===== config.mk =====
export PLATFORM = asap7
export DESIGN_NAME = serial_reg_file
export DESIGN_NICKNAME = d
export VERILOG_FILES = /design/src/rtl/serial_reg_file_pkg.sv /design/src/rtl/serial_reg_file_ctrl.sv /design/src/rtl/serial_reg_file.sv
export SDC_FILE = /design/constraint.sdc
export NUM_CORES = 1
export LEC_CHECK = 0
export BUFFER_PORTS_ARGS = -buffer_cell BUFx2_ASAP7_75t_R
export CAP_MARGIN = 5
export CORE_MARGIN = 1.2
export CORE_UTILIZATION = 50
export CORNER = TC
export DETAILED_ROUTE_END_ITERATION = 6
export PLACE_DENSITY_LB_ADDON = 0.1
export SYNTH_ARGS = -nofsm -noshare
export SYNTH_HDL_FRONTEND = slang
export SYNTH_HIERARCHICAL = 1
export SYNTH_MINIMUM_KEEP_SIZE = 0
export SYNTH_SLANG_ARGS = --single-unit

===== constraint.sdc =====
# times in ps, capacitances in fF
create_clock -name CLK -period 415 [get_ports CLK]
set_input_delay 62.25 -clock CLK [delete_from_list [all_inputs] [get_ports CLK]]
set_output_delay 62.25 -clock CLK [all_outputs]
set_load 1 [all_outputs]

===== src/rtl/serial_reg_file_pkg.sv =====
// Shared definitions for serial_reg_file: frame FSM encoding and sizing helpers.
// The optional frame parity is enabled by defining SERIAL_REG_FILE_PARITY_EN.
package serial_reg_file_pkg;

  typedef logic [2:0] state_t;

  localparam state_t ST_IDLE = 3'd0;
  localparam state_t ST_ADDR = 3'd1;
  localparam state_t ST_TURN = 3'd2;
  localparam state_t ST_DATA = 3'd3;
  localparam state_t ST_PAR  = 3'd4;

  // Bit counter must hold max(ADDR_WIDTH, DATA_WIDTH) - 1.
  function automatic int cnt_width(input int aw, input int dw);
    return $clog2((aw > dw) ? aw : dw) + 1;
  endfunction

  // Frame length in clock cycles, strobe edge inclusive.
  function automatic int frame_len(input int aw, input int dw, input bit par);
    return 2 + aw + dw + (par ? 1 : 0);
  endfunction

endpackage


===== src/rtl/serial_reg_file_ctrl.sv =====
// Frame controller for serial_reg_file: FSM, bit counter, mode latch, BUSY and ERR.
// Defining SERIAL_REG_FILE_PARITY_EN adds the PAR state after DATA.
module serial_reg_file_ctrl
  import serial_reg_file_pkg::*;
#(
  parameter int ADDR_WIDTH = 8,
  parameter int DATA_WIDTH = 8
) (
  input  logic   CLK,
  input  logic   RSTN,
  input  logic   RD_EN,
  input  logic   WR_EN,
  input  logic   hit,
  input  logic   ro,
`ifdef SERIAL_REG_FILE_PARITY_EN
  input  logic   par_ok,
`endif
  output state_t state,
  output logic   last,
  output logic   mode_wr,
  output logic   BUSY,
  output logic   ERR
);

  localparam int CW = cnt_width(ADDR_WIDTH, DATA_WIDTH);
  localparam logic [CW-1:0] ADDR_LOAD = CW'(ADDR_WIDTH - 1);
  localparam logic [CW-1:0] DATA_LOAD = CW'(DATA_WIDTH - 1);

  state_t        state_d;
  logic [CW-1:0] cnt_q, cnt_d;
  logic          mode_d;
  logic          frame_end;
  logic          err_d;

  assign last = (cnt_q == '0);

  // NOTE: every variable gets a default before the case so no path leaves it unassigned (no latch).
  always_comb begin
    state_d   = state;
    cnt_d     = cnt_q;
    mode_d    = mode_wr;
    frame_end = 1'b0;
    case (state)
      ST_IDLE: if (WR_EN || RD_EN) begin
        state_d = ST_ADDR;
        cnt_d   = ADDR_LOAD;
        mode_d  = WR_EN;
      end
      ST_ADDR: if (last) state_d = ST_TURN;
               else      cnt_d   = cnt_q - CW'(1);
      ST_TURN: begin
        state_d = ST_DATA;
        cnt_d   = DATA_LOAD;
      end
      ST_DATA: if (last) begin
`ifdef SERIAL_REG_FILE_PARITY_EN
        state_d   = ST_PAR;
`else
        state_d   = ST_IDLE;
        frame_end = 1'b1;
`endif
      end else begin
        cnt_d = cnt_q - CW'(1);
      end
`ifdef SERIAL_REG_FILE_PARITY_EN
      ST_PAR: begin
        state_d   = ST_IDLE;
        frame_end = 1'b1;
      end
`endif
      default: state_d = ST_IDLE;
    endcase
  end

  // Address miss, read-only write target or bad parity all abort the frame.
`ifdef SERIAL_REG_FILE_PARITY_EN
  assign err_d = frame_end & (~hit | (mode_wr & (ro | ~par_ok)));
`else
  assign err_d = frame_end & (~hit | (mode_wr & ro));
`endif

  // NOTE: sequential state uses non-blocking assignments so all flops update from pre-edge values.
  always_ff @(posedge CLK or negedge RSTN) begin
    if (!RSTN) begin
      state   <= ST_IDLE;
      cnt_q   <= '0;
      mode_wr <= 1'b0;
      BUSY    <= 1'b0;
      ERR     <= 1'b0;
    end else begin
      state   <= state_d;
      cnt_q   <= cnt_d;
      mode_wr <= mode_d;
      BUSY    <= (state_d != ST_IDLE);
      ERR     <= err_d;
    end
  end

endmodule


===== src/rtl/serial_reg_file.sv =====
// Serial-access register file: address/shadow shift registers, decode, register array, DOUT.
// Optional frame parity is enabled by defining SERIAL_REG_FILE_PARITY_EN.
module serial_reg_file
  import serial_reg_file_pkg::*;
#(
  parameter int                              N_REG      = 5,
  parameter int                              ADDR_WIDTH = 8,
  parameter int                              DATA_WIDTH = 8,
  parameter logic [N_REG*ADDR_WIDTH-1:0]     ADDR_MAP   = 40'h5506A17834,
  parameter logic [N_REG*DATA_WIDTH-1:0]     RST_VAL    = 40'h3300000000,
  parameter logic [N_REG-1:0]                RO_MASK    = 5'b10000
) (
  input  logic                        CLK,
  input  logic                        RSTN,
  input  logic                        RD_EN,
  input  logic                        WR_EN,
  input  logic                        DIN,
  output logic                        DOUT,
  output logic                        BUSY,
  output logic                        ERR,
  output logic [N_REG*DATA_WIDTH-1:0] REG_Q
);

  localparam int AW = ADDR_WIDTH;
  localparam int DW = DATA_WIDTH;

  state_t          state;
  logic            last;
  logic            mode_wr;
  logic [AW-1:0]   addr_sr;
  logic [DW-1:0]   shadow;
  logic [N_REG-1:0] sel_d, sel_q;
  logic [DW-1:0]   lookup_d, lookup_q;
  logic [DW-1:0]   regs [N_REG];
  logic [DW-1:0]   commit_val;
  logic            commit;
  logic            hit, ro;

  assign hit = |sel_q;
  assign ro  = |(sel_q & RO_MASK);

  // Descending scan so the lowest matching index overrides higher ones.
  always_comb begin
    sel_d = '0;
    for (int i = N_REG - 1; i >= 0; i--) begin
      if (addr_sr == ADDR_MAP[i*AW +: AW]) begin
        sel_d    = '0;
        sel_d[i] = 1'b1;
      end
    end
  end

  always_comb begin
    lookup_d = '0;
    lookup_q = '0;
    for (int i = 0; i < N_REG; i++) begin
      if (sel_d[i]) lookup_d |= regs[i];
      if (sel_q[i]) lookup_q |= regs[i];
    end
  end

`ifdef SERIAL_REG_FILE_PARITY_EN
  logic par_ok;
  assign par_ok     = (DIN == ^shadow);
  assign commit_val = shadow;
  assign commit     = (state == ST_PAR) && mode_wr && hit && !ro && par_ok;
`else
  assign commit_val = {shadow[DW-2:0], DIN};
  assign commit     = (state == ST_DATA) && last && mode_wr && hit && !ro;
`endif

  serial_reg_file_ctrl #(
    .ADDR_WIDTH(AW),
    .DATA_WIDTH(DW)
  ) u_ctrl (
    .CLK     (CLK),
    .RSTN    (RSTN),
    .RD_EN   (RD_EN),
    .WR_EN   (WR_EN),
    .hit     (hit),
    .ro      (ro),
`ifdef SERIAL_REG_FILE_PARITY_EN
    .par_ok  (par_ok),
`endif
    .state   (state),
    .last    (last),
    .mode_wr (mode_wr),
    .BUSY    (BUSY),
    .ERR     (ERR)
  );

  // NOTE: the register array is a handful of flops with individual reset values, so it is reset like any other state.
  always_ff @(posedge CLK or negedge RSTN) begin
    if (!RSTN) begin
      for (int i = 0; i < N_REG; i++) regs[i] <= RST_VAL[i*DW +: DW];
    end else if (commit) begin
      for (int i = 0; i < N_REG; i++) if (sel_q[i]) regs[i] <= commit_val;
    end
  end

  // Shadow shifts on every DATA edge; for reads its next-to-MSB feeds DOUT.
  always_ff @(posedge CLK or negedge RSTN) begin
    if (!RSTN) begin
      addr_sr <= '0;
      shadow  <= '0;
      sel_q   <= '0;
      DOUT    <= 1'b0;
    end else begin
      DOUT <= 1'b0;
      case (state)
        ST_ADDR: addr_sr <= {addr_sr[AW-2:0], DIN};
        ST_TURN: begin
          sel_q  <= sel_d;
          shadow <= lookup_d;
          DOUT   <= ~mode_wr & lookup_d[DW-1];
        end
        ST_DATA: begin
          shadow <= {shadow[DW-2:0], DIN};
          if (!mode_wr && !last) DOUT <= shadow[DW-2];
`ifdef SERIAL_REG_FILE_PARITY_EN
          if (!mode_wr && last)  DOUT <= ^lookup_q;
`endif
        end
        default: ;
      endcase
    end
  end

  for (genvar g = 0; g < N_REG; g++) begin : g_regq
    assign REG_Q[g*DW +: DW] = regs[g];
  end

endmodule


Yosys cells after proc, flatten, opt, wreduce, memory -nomap -nowiden
Index checks and enable logic that the tools add are counted.
{"block": "classes", "addsub": 1, "eq_ne": 10, "n_reduce_logical": 23, "mux": 22, "bitwise": 10}
{"cell": "two-way mux 8 bit", "count": 5}
{"cell": "OR 8 bit", "count": 4}
{"cell": "two-way mux 5 bit", "count": 5}
{"cell": "== test 8 x 7 -> 1 bit (second input constant)", "count": 2}
{"cell": "one-hot mux 7 bit (2 select lines)", "count": 1}
{"cell": "one-hot mux 3 bit (4 select lines)", "count": 1}
{"cell": "one-hot mux 4 bit (3 select lines)", "count": 1}
{"cell": "AND reduction 2 bit", "count": 6}
{"cell": "two-way mux 3 bit", "count": 3}
{"cell": "== test 8 x 3 -> 1 bit (second input constant)", "count": 1}
{"cell": "== test 8 x 6 -> 1 bit (second input constant)", "count": 1}
{"cell": "== test 8 bit (second input constant)", "count": 1}
{"cell": "two-way mux 4 bit", "count": 2}
{"cell": "== test 3 x 2 -> 1 bit (second input constant)", "count": 2}
{"cell": "nonzero test 3 bit", "count": 2}
{"cell": "logical AND 1 bit", "count": 5}
{"cell": "OR reduction 5 bit", "count": 1}
{"cell": "zero test 4 bit", "count": 1}
{"cell": "subtractor 4 x 1 -> 4 bit (second input constant)", "count": 1}
{"cell": "bitwise AND 1 bit", "count": 3}
{"cell": "== test 3 x 1 -> 1 bit (second input constant)", "count": 1}
{"cell": "zero test 1 bit", "count": 3}
{"cell": "zero test 3 bit", "count": 1}
{"cell": "two-way mux 1 bit", "count": 3}
{"cell": "other kinds (9)", "count": 10}
{"block": "word_totals", "wordCells": 80, "regBits": 71, "out_inout_bits": 43, "inputBits": 5}

Depth between registers and ports, before layout
Gate-level depths: netlist of the first run.
{"block": "logic_depth", "ltp_word": 17, "depth_mapped": 9}

Hierarchy
The synthesis of the first run kept the hierarchy.
{"module": "serial_reg_file", "area_per_inst_um2": 41.495, "cells_each": 287, "n_inst": 1}
{"module": "serial_reg_file_ctrl", "area_per_inst_um2": 6.561, "cells_each": 46, "n_inst": 1}

Least setup slack after synthesis of the first run
OpenSTA, ideal clock, no wires.
{"block": "synth_timing", "path_type": "reg2reg", "start": "register u_ctrl.cnt_q[0]", "end": "register regs, in the netlist REG_Q[6]", "path_buffers": 3, "arrival_ps": 278.0, "path_stages_with_launch": 9, "setup_slack_ps": 118.3, "path_cell_list": "DFFASRHQNx1 > AND4x1 > BUFx6f > NAND2x1 > OR5x1 > BUFx6f > NOR2x2 > BUFx6f > OA21x2"}
{"block": "synth_between", "elab_chain_len": 6}
{"element": "from (decl)", "line_no": "serial_reg_file_ctrl.sv:30", "text": "logic [CW-1:0] cnt_q, cnt_d;"}
{"element": "from (signal assigned)", "line_no": "serial_reg_file_ctrl.sv:92", "text": "cnt_q <= cnt_d;"}
{"element": "zero test 4 bit", "line_no": "serial_reg_file_ctrl.sv:35", "text": "assign last = (cnt_q == '0);"}
{"element": "via last", "line_no": "serial_reg_file.sv:28", "text": "logic last;"}
{"element": "logical AND 1 bit (4 in a row)", "line_no": "serial_reg_file.sv:69", "text": "assign commit = (state == ST_DATA) && last && mode_wr && hit && !ro;"}
{"element": "AND reduction 2 bit (no source line)"}
{"element": "to (decl)", "line_no": "serial_reg_file.sv:34", "text": "logic [DW-1:0] regs [N_REG];"}
The timed path passes the listed nets, and every way through them passes these cells.
A chain may end at the register's enable or synchronous reset.

Worst setup path in the final report of the first run
{"block": "layout_timing", "start": "register u_ctrl.state[0]", "end": "register regs, in the netlist REG_Q[8]"}
{"block": "layout_between", "elab_chain_len": 6}
{"element": "from (decl)", "line_no": "serial_reg_file_ctrl.sv:18", "text": "output state_t state,"}
{"element": "from (signal assigned)", "line_no": "serial_reg_file_ctrl.sv:91", "text": "state <= state_d;"}
{"element": "== test 3 x 2 -> 1 bit", "line_no": "serial_reg_file.sv:69"}
{"element": "logical AND 1 bit (4 in a row)", "line_no": "serial_reg_file.sv:69"}
{"element": "AND reduction 2 bit (no source line)"}
No other way between the ends.

==> results of run 1 <==
[cell type report]
cell class | instances | area (um^2) | area share (%)
inverter | 56 | 2.55 | 4.65
tie | 71 | 3.11 | 5.66
multi-input combinational | 183 | 19.2 | 35.0
tap | 70 | 2.04 | 3.72
timing repair buffer | 40 | 2.93 | 5.34
sequential | 62 | 23.5 | 42.8
clock inverter | 4 | 0.335 | 0.611
clock buffer | 12 | 1.21 | 2.21
[report_power, final]
| part | internal, W | total (W) | switching, W |
|---|---|---|---|
| clock network | 0.0000521 | 0.000121 | 0.0000689 |
| logic | 0.000151 | 0.000298 | 0.000147 |
| registers | 0.000293 | 0.000378 | 0.0000846 |
[state kept, by name, indices dropped and copies added, names as in the netlist]
name	cells
REG_Q	32
addr_sr	8
shadow	7
sel_q	5
u_ctrl/cnt_q	4
u_ctrl/state	2
DOUT	1
u_ctrl/BUSY	1
u_ctrl/ERR	1
u_ctrl/mode_wr	1
[per-layer routing]
layer | wire, um | up-vias
M2 | 380 | 1870
M6 | 0 | 0
M5 | 26 | 0
M1 | - | 1196
M7 | 0 | -
M3 | 433 | 195
M4 | 108 | 30
[per-stage QoR]
step	worst slack, ps	instances	area (um^2)
2_1_floorplan	118	400	51.0
3_3_place_gp	61.9	482	53.3
3_5_place_dp	55.4	482	53.3
4_1_cts	46.9	498	54.9
5_1_grt	35.2	498	54.9
6_report	44.6	498	54.9
[kinds of logic (layout without fill, tap and decap cells)]
family / Yosys count / count (layout)
and+or+nand+nor: 92 / 92
AOI/OAI and AO/OA: 90 / 90
buffers and inverters: 84 / 112
DFF: 62 / 62
other: 4 / 71
xor gates and xnor gates: 1 / 1
[placed cells by master, fill, tap and decap left out, types with 5 or more instances in the layout]
cell type / instances
INVx2: 5
OAI21x1: 5
AND3x1: 9
BUFx2: 48
DFFASRHQNx1: 62
OR3x1: 6
TIEHIx1: 66
TIELOx1: 5
NAND2x1: 39
OA22x2: 6
OA21x2: 45
AO21x1: 10
AND2x2: 12
INVx1: 50
OA33x2: 6
OR2x2: 7
AOI21x1: 7
[worst max-delay path, delay by kind of cell (launching register included)]
kind / cells / cell delay, ps
buf+inv: 2 / 58
simple gates: 3 / 187
compound gates: 1 / 16
flops: 1 / 90
[worst max-delay path by stage]
stage / to / depth (start not counted) / slack (ps)
final: REG_Q[8] / 6 / 45
after global routing: REG_Q[8] / 6 / 35
after CTS: REG_Q[8] / 6 / 47
after detailed placement: REG_Q[8] / 6 / 55
after global placement: REG_Q[8] / 6 / 62
after floorplan: REG_Q[6] / 8 / 118
==> parameters.txt, run 1 <==
Parameter                              Value

Timing
  Unrepaired setup endpoints after global routing    no
  Count of final setup violators    0
  Max Clock Skew    ~6.6 ps
  Total negative setup slack    0 ps
  Slew at the pin with the worst max-slew slack    approximately 200 ps
  Final-layout worst hold slack    around 16 ps
  Min Tclk post-route    around 370 ps
  Number of slew-limit violations in the final report    0
  Final worst-path cycle share    just under 90%
  Achievable frequency    2.70 GHz
  Relative slew slack    approximately two fifths
  Final Hold Viols    0

Global routing
  Layer with the highest usage after global routing    M2
  M2 usage in global routing    between 10% and 20%
  Wire length of the first global-routing pass    around 1500 um
  M3 GRT Util    14.2%
  Largest net degree at the start of global routing    63
  GRT Overall Usage    7.96%
  Sum of overflow across all layers after global routing    0
  Via count of the first global-routing pass    between 2000 and 3000
  Global routing usage on M4    ~3.5%

Routing
  Detailed-route vias per instance    roughly 6.6
  Routed WL    ~950 um
  Initial drt markers    134
  Number of detailed-routing iterations run before antenna repair    4
  DR WL/cell    between 1.5 and 2 um
  DR vias    around 3300
  # DRC    0
  Count of nets left with antenna violations after detail routing    0

Synthesis
  Cell variety after synth    35
  Post-synthesis instance area    48.1 um^2
  Mean instance size in the synthesized netlist    ~0.14 um^2
  Leading cell types by total area after synthesis    DFFASRHQNx1 49%, OA21x2 9.6%, NAND2x1 7.1%
  Commonest cells in the netlist    62 x DFFASRHQNx1, 50 x INVx1, 45 x OA21x2
  Arithmetic-cell share of the synthesized area counting full adders, half adders and majority gates    0%
  Post-synthesis instance total    between 300 and 400
  Share of the synthesized netlist area taken by xor and xnor gates    less than 1%
  YS warnings    33
  Simple-gate portion of the synthesized area    ~18%
  Main combinational cell family by area after synthesis    compound AO/OA/AOI/OAI gates
  Synth Flop Type    DFFASRHQNx1
  Number of synthesized register bits    a little over 60
  Most frequent cell after synthesis    DFFASRHQNx1
  Cell taking the most area after synthesis    DFFASRHQNx1
  Synth top area share    48.9%
  Share of synthesized area occupied by flip-flops and latches    48.9%
  Compound-Gate Fraction of Synth Area    21.7%
  Asr flop ratio synth    100%

Power and ir drop
  Cell leakage power    about 37 nW
  Worst vdd rail ir drop    ~0.0038 V
  Sum of internal, switching and leakage power    between 0.0007 and 0.0008 W
  Ratio of total power to cell area    14500 nW/um^2

Placement
  Gpl congestion    ~0.58
  Number of buffers inserted by port buffering    39
  HPWL after detailed placement    around 700 um

Die
  Std cell rows    35
  Top-Level Pins    48
  Height of the die    12.2 um
  Horizontal extent of the die    12.2 um
  Area inside the core boundary    91.9 um^2
  Die area    roughly 150 um^2
  Initial Utilization    a little over half

Critical path
  Top fanout value on the critical path    15
  Crit. End Element    flop
  CP Launch Type    flop
  Launching point of the worst reg2reg path    u_ctrl/state[0]
  Category of the most critical setup path    reg -> reg
  Critical-path top delay cell    OR5x1
  Max incr delay on CP    around 90 ps
  Data arrival time at the worst-slack endpoint    around 420 ps
  Reg-to-reg setup timing slack    between 40 and 50 ps
  Chain of cells forming the critical path    INVx2 > INVx3 > OR5x1 > NOR2x2 > AND2x2 > AO21x1
  Worst R2R Path Depth    6
  Destination of the worst register-to-register timing path    REG_Q[8]
  Start point of the critical path    u_ctrl/state[0]
  Data required time at the worst endpoint    462 ps

Layout
  Fraction of layout instances using a drive strength above 1    between 30% and 40%
  Fraction of the core area covered by cells at the end of the flow    between 50% and 60%
  Final net count    between 400 and 500
  Number of filler instances in the final layout    546
  Synth-to-layout area growth    14.2%
  Number of antenna cells inserted    0

Clocking
  Clock Latency Late Sink    roughly 65 ps
  Clock input transition at the sequential cells of the worst setup and hold paths    ~33 ps
  Maximum number of buffers from clock root to sink    2
  CTS Buf Count    9
  Maximum level of the CTS H-tree    3
  Count of clock tree sinks    62
  Buffer cell driving the clock tree root    BUFx2
  Resized Gates After CTS    0
  CTS Hold Bufs    0
  CTS tree    built
  Buffers inserted during post-CTS setup optimization    0

Worst hold path
  Worst hold path class    in -> reg
  WHS Path Cells    2
  Endpoint of the worst hold-timing path    u_ctrl/mode_wr
  Critical hold path startpoint    WR_EN

Job
  Max cap viols    0

Outcome
  Result of the run    finished, final reports clean
Power figures use the tool's default switching activity.
==> run 2: changes to the inputs <==
- SETUP_SLACK_MARGIN: default -> 50.0
==> run 2 against run 1 <==
  * Core utilization grew 0.68 points
  * Critical path type unchanged
  * Largest power group unchanged
  * Combinational power is essentially flat
  * Final area grew 1.1%
  * Worst hold slack lost 0.082 ps
  * Sequential share of layout area shrank 0.48 points
  * Flip-flop and latch count is the same
  * Clock-buffer cell count is the same
  * Via count grew 1.1%
==> parameters.txt, run 2 (synthesized netlist as in run 1, its figures left out) <==
Parameter                              Value

Critical path
  Category of the most critical setup path    reg -> reg
  Kind of cell with the highest combined delay on the critical path    simple AND/OR/NAND/NOR gates
  Data arrival time at the worst-slack endpoint    between 300 and 400 ps
  Destination of the worst register-to-register timing path    REG_Q[24]
  Chain of cells forming the critical path    INVx2 > INVx3 > OR5x2 > NOR2x2 > AND2x2 > AO21x1
  Max incr delay on CP    ~90 ps
  Data required time at the worst endpoint    462 ps
  Crit. End Element    flop
  Worst R2R Path Depth    6
  Number of buffer and inverter instances along the worst setup path    2
  Launching point of the worst reg2reg path    u_ctrl/state[0]
  Top fanout value on the critical path    15
  Critical-path top delay cell    DFFASRHQNx1
  CP Launch Type    flop
  Reg-to-reg setup timing slack    72 ps

Routing
  Count of nets left with antenna violations after detail routing    0
  Initial drt markers    roughly 150
  Number of detailed-routing iterations run before antenna repair    4
  DR WL/cell    roughly 1.9 um
  Routed WL    roughly 960 um
  # DRC    0
  Detailed-route vias per instance    about 6.6
  DR vias    between 3000 and 4000

Power and ir drop
  Cell leakage power    a little under 40 nW
  Ratio of total power to cell area    roughly 14000 nW/um^2
  Sum of internal, switching and leakage power    roughly 0.00080 W
  Worst vdd rail ir drop    slightly below 0.004 V

Clocking
  CTS Buf Count    9
  Maximum level of the CTS H-tree    3
  CTS tree    built
  CTS Hold Bufs    0
  Clock Latency Late Sink    between 60 and 70 ps
  Buffer cell driving the clock tree root    BUFx2
  Maximum number of buffers from clock root to sink    2
  Count of clock tree sinks    between 60 and 70
  Clock input transition at the sequential cells of the worst setup and hold paths    around 33 ps

Global routing
  GRT Overall Usage    7.96%
  Wire length of the first global-routing pass    approximately 1500 um
  Largest net degree at the start of global routing    63
  Sum of overflow across all layers after global routing    0
  Via count of the first global-routing pass    approximately 2900

Die
  Area inside the core boundary    ~90 um^2
  Initial Utilization    a little over half
  Height of the die    12.2 um
  Die area    between 100 and 150 um^2
  Horizontal extent of the die    between 10 and 15 um
  Top-Level Pins    48
  Std cell rows    35

Timing
  Slew at the pin with the worst max-slew slack    about 200 ps
  Final worst-path cycle share    between 80% and 90%
  Count of final setup violators    0
  Number of slew-limit violations in the final report    0
  Relative slew slack    38.7%
  Min Tclk post-route    343 ps
  Final worst setup slack    71.8 ps
  Total negative setup slack    0 ps
  Unrepaired setup endpoints after global routing    no
  Achievable frequency    between 2 and 3 GHz
  Max Clock Skew    about 6.6 ps
  Final Hold Viols    0

Layout
  Flip-flop count of the largest register, all copies and words added    32
  Fraction of layout instances using a drive strength above 1    36.5%
  Number of antenna cells inserted    0
  Commonest non-fill, non-tap cell in the layout    TIEHIx1
  Final net count    433
  Synth-to-layout area growth    15.5%
  Finished Layout Cells    approximately 500
  Fraction of the core area covered by cells at the end of the flow    between 60 and 70%
  Commonest cells after routing, fill and taps aside    66 x TIEHIx1, 62 x DFFASRHQNx1, 50 x INVx1

Placement
  Number of buffers inserted by port buffering    39
  Worst slack at placement    roughly 55 ps
  Post-Place Cells    482
  HPWL after detailed placement    ~700 um
  Gpl congestion    just under 0.6

Outcome
  Result of the run    finished, final reports clean

Job
  Max cap viols    0

Worst hold path
  Endpoint of the worst hold-timing path    u_ctrl/mode_wr
  Worst hold path class    in -> reg
  Critical hold path startpoint    WR_EN
  WHS Path Cells    2
[run 2: worst max path at each step]
stage,cells past startpoint,endpoint,startpoint,slack (ps)
2_1_floorplan,8,REG_Q[6],u_ctrl/cnt_q[0],118
3_3_place_gp,6,REG_Q[8],u_ctrl/state[0],62
5_1_grt,6,REG_Q[24],u_ctrl/state[0],60
3_5_place_dp,6,REG_Q[8],u_ctrl/state[0],55
4_1_cts,6,REG_Q[16],u_ctrl/state[0],50
6_report,6,REG_Q[24],u_ctrl/state[0],72
[run 2: cell type report]
| class | count | area [um^2] |
|---|---|---|
| timing repair buffer | 45 | 3.54 |
| multi-input combinational | 183 | 19.2 |
| clock buffer | 12 | 1.21 |
| fill | 545 | 36.4 |
| tap | 70 | 2.04 |
| tie | 71 | 3.11 |
| sequential | 62 | 23.5 |
| inverter | 56 | 2.55 |
| clock inverter | 4 | 0.335 |
[run 2: metrics by stage]
step                cell area, um^2  hold slack, ps
floorplan                      51.0            41.1
global placement               53.3            63.3
detailed placement             53.3            63.4
CTS                            54.9            14.2
global route                   55.5            8.21
finish                         55.5            16.2
[run 2: where the power goes]
part           switching [W]  total (W)  internal, W
clock              0.0000683   0.000120    0.0000521
combinational       0.000147   0.000299     0.000152
sequential         0.0000856   0.000379     0.000293
[run 2: repair_timing]
action | 4_1_cts | 5_1_grt
endpoints found under the setup margin | 2 | 4
resized for setup | 0 | 1
pin swaps | 1 | 3
setup buffers | 0 | 5
[run 2: routing by layer]
| metal | track usage (%) | part of all wire [%] | wire length (um) | up-vias |
|---|---|---|---|---|
| M6 | 0 | 0 | 0 | 0 |
| M4 | 3.54 | 12 | 115 | 27 |
| M3 | 14.2 | 46 | 444 | 218 |
| M5 | 2.14 | 2.7 | 26 | 0 |
| M1 | - | - | - | 1206 |
| M7 | 0 | 0 | 0 | - |
| M2 | 19.5 | 39 | 373 | 1875 |
==> run 3: changes to the inputs <==
- ABC_AREA: default -> 1
- clock period: 415 -> 295 ps (I/O delays scaled with it)
==> run 3 against run 2 <==
  * Synthesized cell count is 6.3% higher
  * Core utilization is 7.6 points higher
  * Setup slack worse by 40 ps
  * Total power is 65% higher
  * Clock skew is 0.46 ps lower
  * Worst hold slack worse by 4.4 ps
  * Die area is 5.6% higher
  * Final cell count is 16% higher
  * Global-route usage is 0.31 points higher
  * Critical endpoint is now REG_Q[3]
==> parameters.txt, run 3 <==
Parameter                              Value

Outcome
  Result of the run    finished, final reports clean

Timing
  Min Tclk post-route    about 260 ps
  Achievable frequency    3.80 GHz
  Relative slew slack    56.5%
  Max Clock Skew    6.13 ps
  Count of final setup violators    0
  Final Hold Viols    0
  Unrepaired setup endpoints after global routing    yes
  Total negative setup slack    0 ps
  Slew at the pin with the worst max-slew slack    ~140 ps
  Number of slew-limit violations in the final report    0
  Final worst-path cycle share    a little under 90%

Synthesis
  Cell variety after synth    26
  Number of synthesized register bits    between 60 and 70
  Share of synthesized area occupied by flip-flops and latches    approximately 46%
  Commonest cells in the netlist    62 x DFFASRHQNx1, 61 x NAND2x1, 53 x INVx1
  Mean instance size in the synthesized netlist    roughly 0.15 um^2
  Share of the synthesized netlist area taken by xor and xnor gates    0%
  Synth Flop Type    DFFASRHQNx1
  Asr flop ratio synth    between 90% and 100%
  Post-synthesis instance area    around 51 um^2
  Simple-gate portion of the synthesized area    between 20% and 30%
  Leading cell types by total area after synthesis    DFFASRHQNx1 46%, NAND2x1 10%, OAI21x1 9.8%
  Synth top area share    approximately 46%
  Most frequent cell after synthesis    DFFASRHQNx1
  Main combinational cell family by area after synthesis    simple AND/OR/NAND/NOR gates
  Post-synthesis instance total    roughly 350
  YS warnings    33
  Compound-Gate Fraction of Synth Area    19.3%
  Arithmetic-cell share of the synthesized area counting full adders, half adders and majority gates    0%
  Cell taking the most area after synthesis    DFFASRHQNx1

Die
  Std cell rows    36
  Area inside the core boundary    roughly 100 um^2
  Die area    between 150 and 200 um^2
  Height of the die    between 10 and 15 um
  Horizontal extent of the die    about 13 um
  Initial Utilization    a little over half
  Top-Level Pins    48

Layout
  Final instance area    roughly 66 um^2
  Reg area    about 24 um^2
  Number of filler instances in the final layout    552
  Number of antenna cells inserted    0
  Synth-to-layout area growth    29.1%
  Fraction of layout instances using a drive strength above 1    34.1%
  Commonest cells after routing, fill and taps aside    66 x TIEHIx1, 62 x DFFASRHQNx1, 52 x BUFx2
  Flip-flop count of the largest register, all copies and words added    32
  Area of the multi-input gates    approximately 25 um^2
  Commonest non-fill, non-tap cell in the layout    TIEHIx1
  Final net count    512

Clocking
  CTS tree    built
  CTS Buf Count    9
  Buffer cell driving the clock tree root    BUFx2
  Clock Latency Late Sink    63 ps
  Clock input transition at the sequential cells of the worst setup and hold paths    between 30 and 40 ps
  Maximum level of the CTS H-tree    3
  Count of clock tree sinks    between 60 and 70
  Maximum number of buffers from clock root to sink    2

Power and ir drop
  Ratio of total power to cell area    around 20000 nW/um^2
  Worst vdd rail ir drop    0.00816 V
  Cell leakage power    around 51 nW

Global routing
  Largest net degree at the start of global routing    63
  Via count of the first global-routing pass    3379
  GRT Overall Usage    between 8 and 9%
  Wire length of the first global-routing pass    roughly 1600 um
  Sum of overflow across all layers after global routing    0

Routing
  # DRC    0
  Count of nets left with antenna violations after detail routing    0
  DR WL/cell    between 1.5 and 2 um
  Number of detailed-routing iterations run before antenna repair    3
  Routed WL    1010 um
  Detailed-route vias per instance    6.04
  Initial drt markers    between 60 and 70
  DR vias    around 3500

Worst hold path
  Worst hold path class    in -> reg
  Critical hold path startpoint    DIN

Critical path
  Launching point of the worst reg2reg path    u_ctrl/cnt_q[0]
  Data arrival time at the worst-slack endpoint    306 ps
  Data required time at the worst endpoint    approximately 340 ps
  CP Launch Type    flop
  Top fanout value on the critical path    5
  Category of the most critical setup path    reg -> reg
  Crit. End Element    flop
  Start point of the critical path    u_ctrl/cnt_q[0]

Placement
  Number of buffers inserted by port buffering    39
  HPWL after detailed placement    663 um
  Gpl congestion    roughly 0.52
  Cell area reported after detailed placement    58.7 um^2

Job
  Max cap viols    0
run 3: cell count changes after synthesis, sizes merged, moves of 7 or more:
cell	previous run	this run
NOR2	6	33
OA21	45	1
OR2	9	2
OAI22	1	11
NAND3	0	11
OAI21	5	43
NAND2	39	66
BUF	28	18
run 3: per-layer routing:
| metal | vias up | GRT usage (%) | part of all wire, % | wire (um) |
|---|---|---|---|---|
| M1 | 1339 | - | - | - |
| M2 | 1962 | 19.0 | 37 | 374 |
| M3 | 189 | 16.3 | 50 | 498 |
| M4 | 29 | 2.57 | 10 | 105 |
| M5 | 0 | 2.70 | 2.8 | 28 |
| M6 | 0 | 0 | 0 | 0 |
| M7 | - | 0 | 0 | 0 |
run 3: worst max-delay path, cell delays in order (launching register included):
cell         delay (ps)
DFFASRHQNx1          74
NAND2x2              24
NOR2x2               13
AND3x1               19
AND2x4               19
NAND2x2              25
NOR2x2               24
BUFx6f               29
OAI21x1              14
run 3: cell families (layout without fill, tap and decap cells):
group,Yosys count,after routing
flops,62,62
simple gates,127,128
other cells,4,71
compound gates,83,83
buf+inv,78,167
run 3: worst paths after layout:
| path | end | slack, ps | cells past startpoint |
|---|---|---|---|
| setup / recovery | REG_Q[3] | 32 | 8 |
| hold / removal | addr_sr[0] | 12 | 2 |
| setup reg to reg | REG_Q[3] | 32 | 8 |
| hold reg to reg | REG_Q[16] | 55 | 1 |
| max in group asynchronous | u_ctrl/cnt_q[0] | 240 | 3 |
| min in group asynchronous | REG_Q[25] | 15 | 3 |
run 3: report_power, final:
part           internal (W)  total [W]  switching [W]
Sequential         0.000408   0.000523       0.000115
Clock             0.0000607   0.000152      0.0000909
Combinational      0.000283   0.000643       0.000360
run 3: per-stage QoR:
step / instances / hold WS (ps) / utilization (%) / worst slack [ps] / power (W)
after global placement: 525 / 56.4 / 60.2 / 10.7 / 0.00106
after CTS: 569 / 0.334 / 65.3 / 33.1 / 0.00127
final: 583 / 11.8 / 68.0 / 32.1 / 0.00132
after global routing: 583 / 6.00 / 68.0 / 23.6 / 0.00137
after detailed placement: 525 / 56.6 / 60.2 / 5.00 / 0.00107
after floorplan: 421 / 23.1 / - / 2.33 / 0.000928
run 3: area by class of cell:
type                    count  area share [%]
flip-flops and latches     62            35.4
tie cells                  71            4.68
clock inverters             3           0.351
multi-input cells         211            37.9
well taps                  72            3.16
inverters                  60            4.31
repair buffers             92            12.6
clock buffers              12            1.63
run 3: repair_timing:
action	CTS	global route
hold buffers	1	2
endpoints found under the setup margin	47	42
pin swaps	8	21
resized for setup	17	21
gates cloned	3	0
endpoints found under the hold margin	1	4
setup buffers	25	12
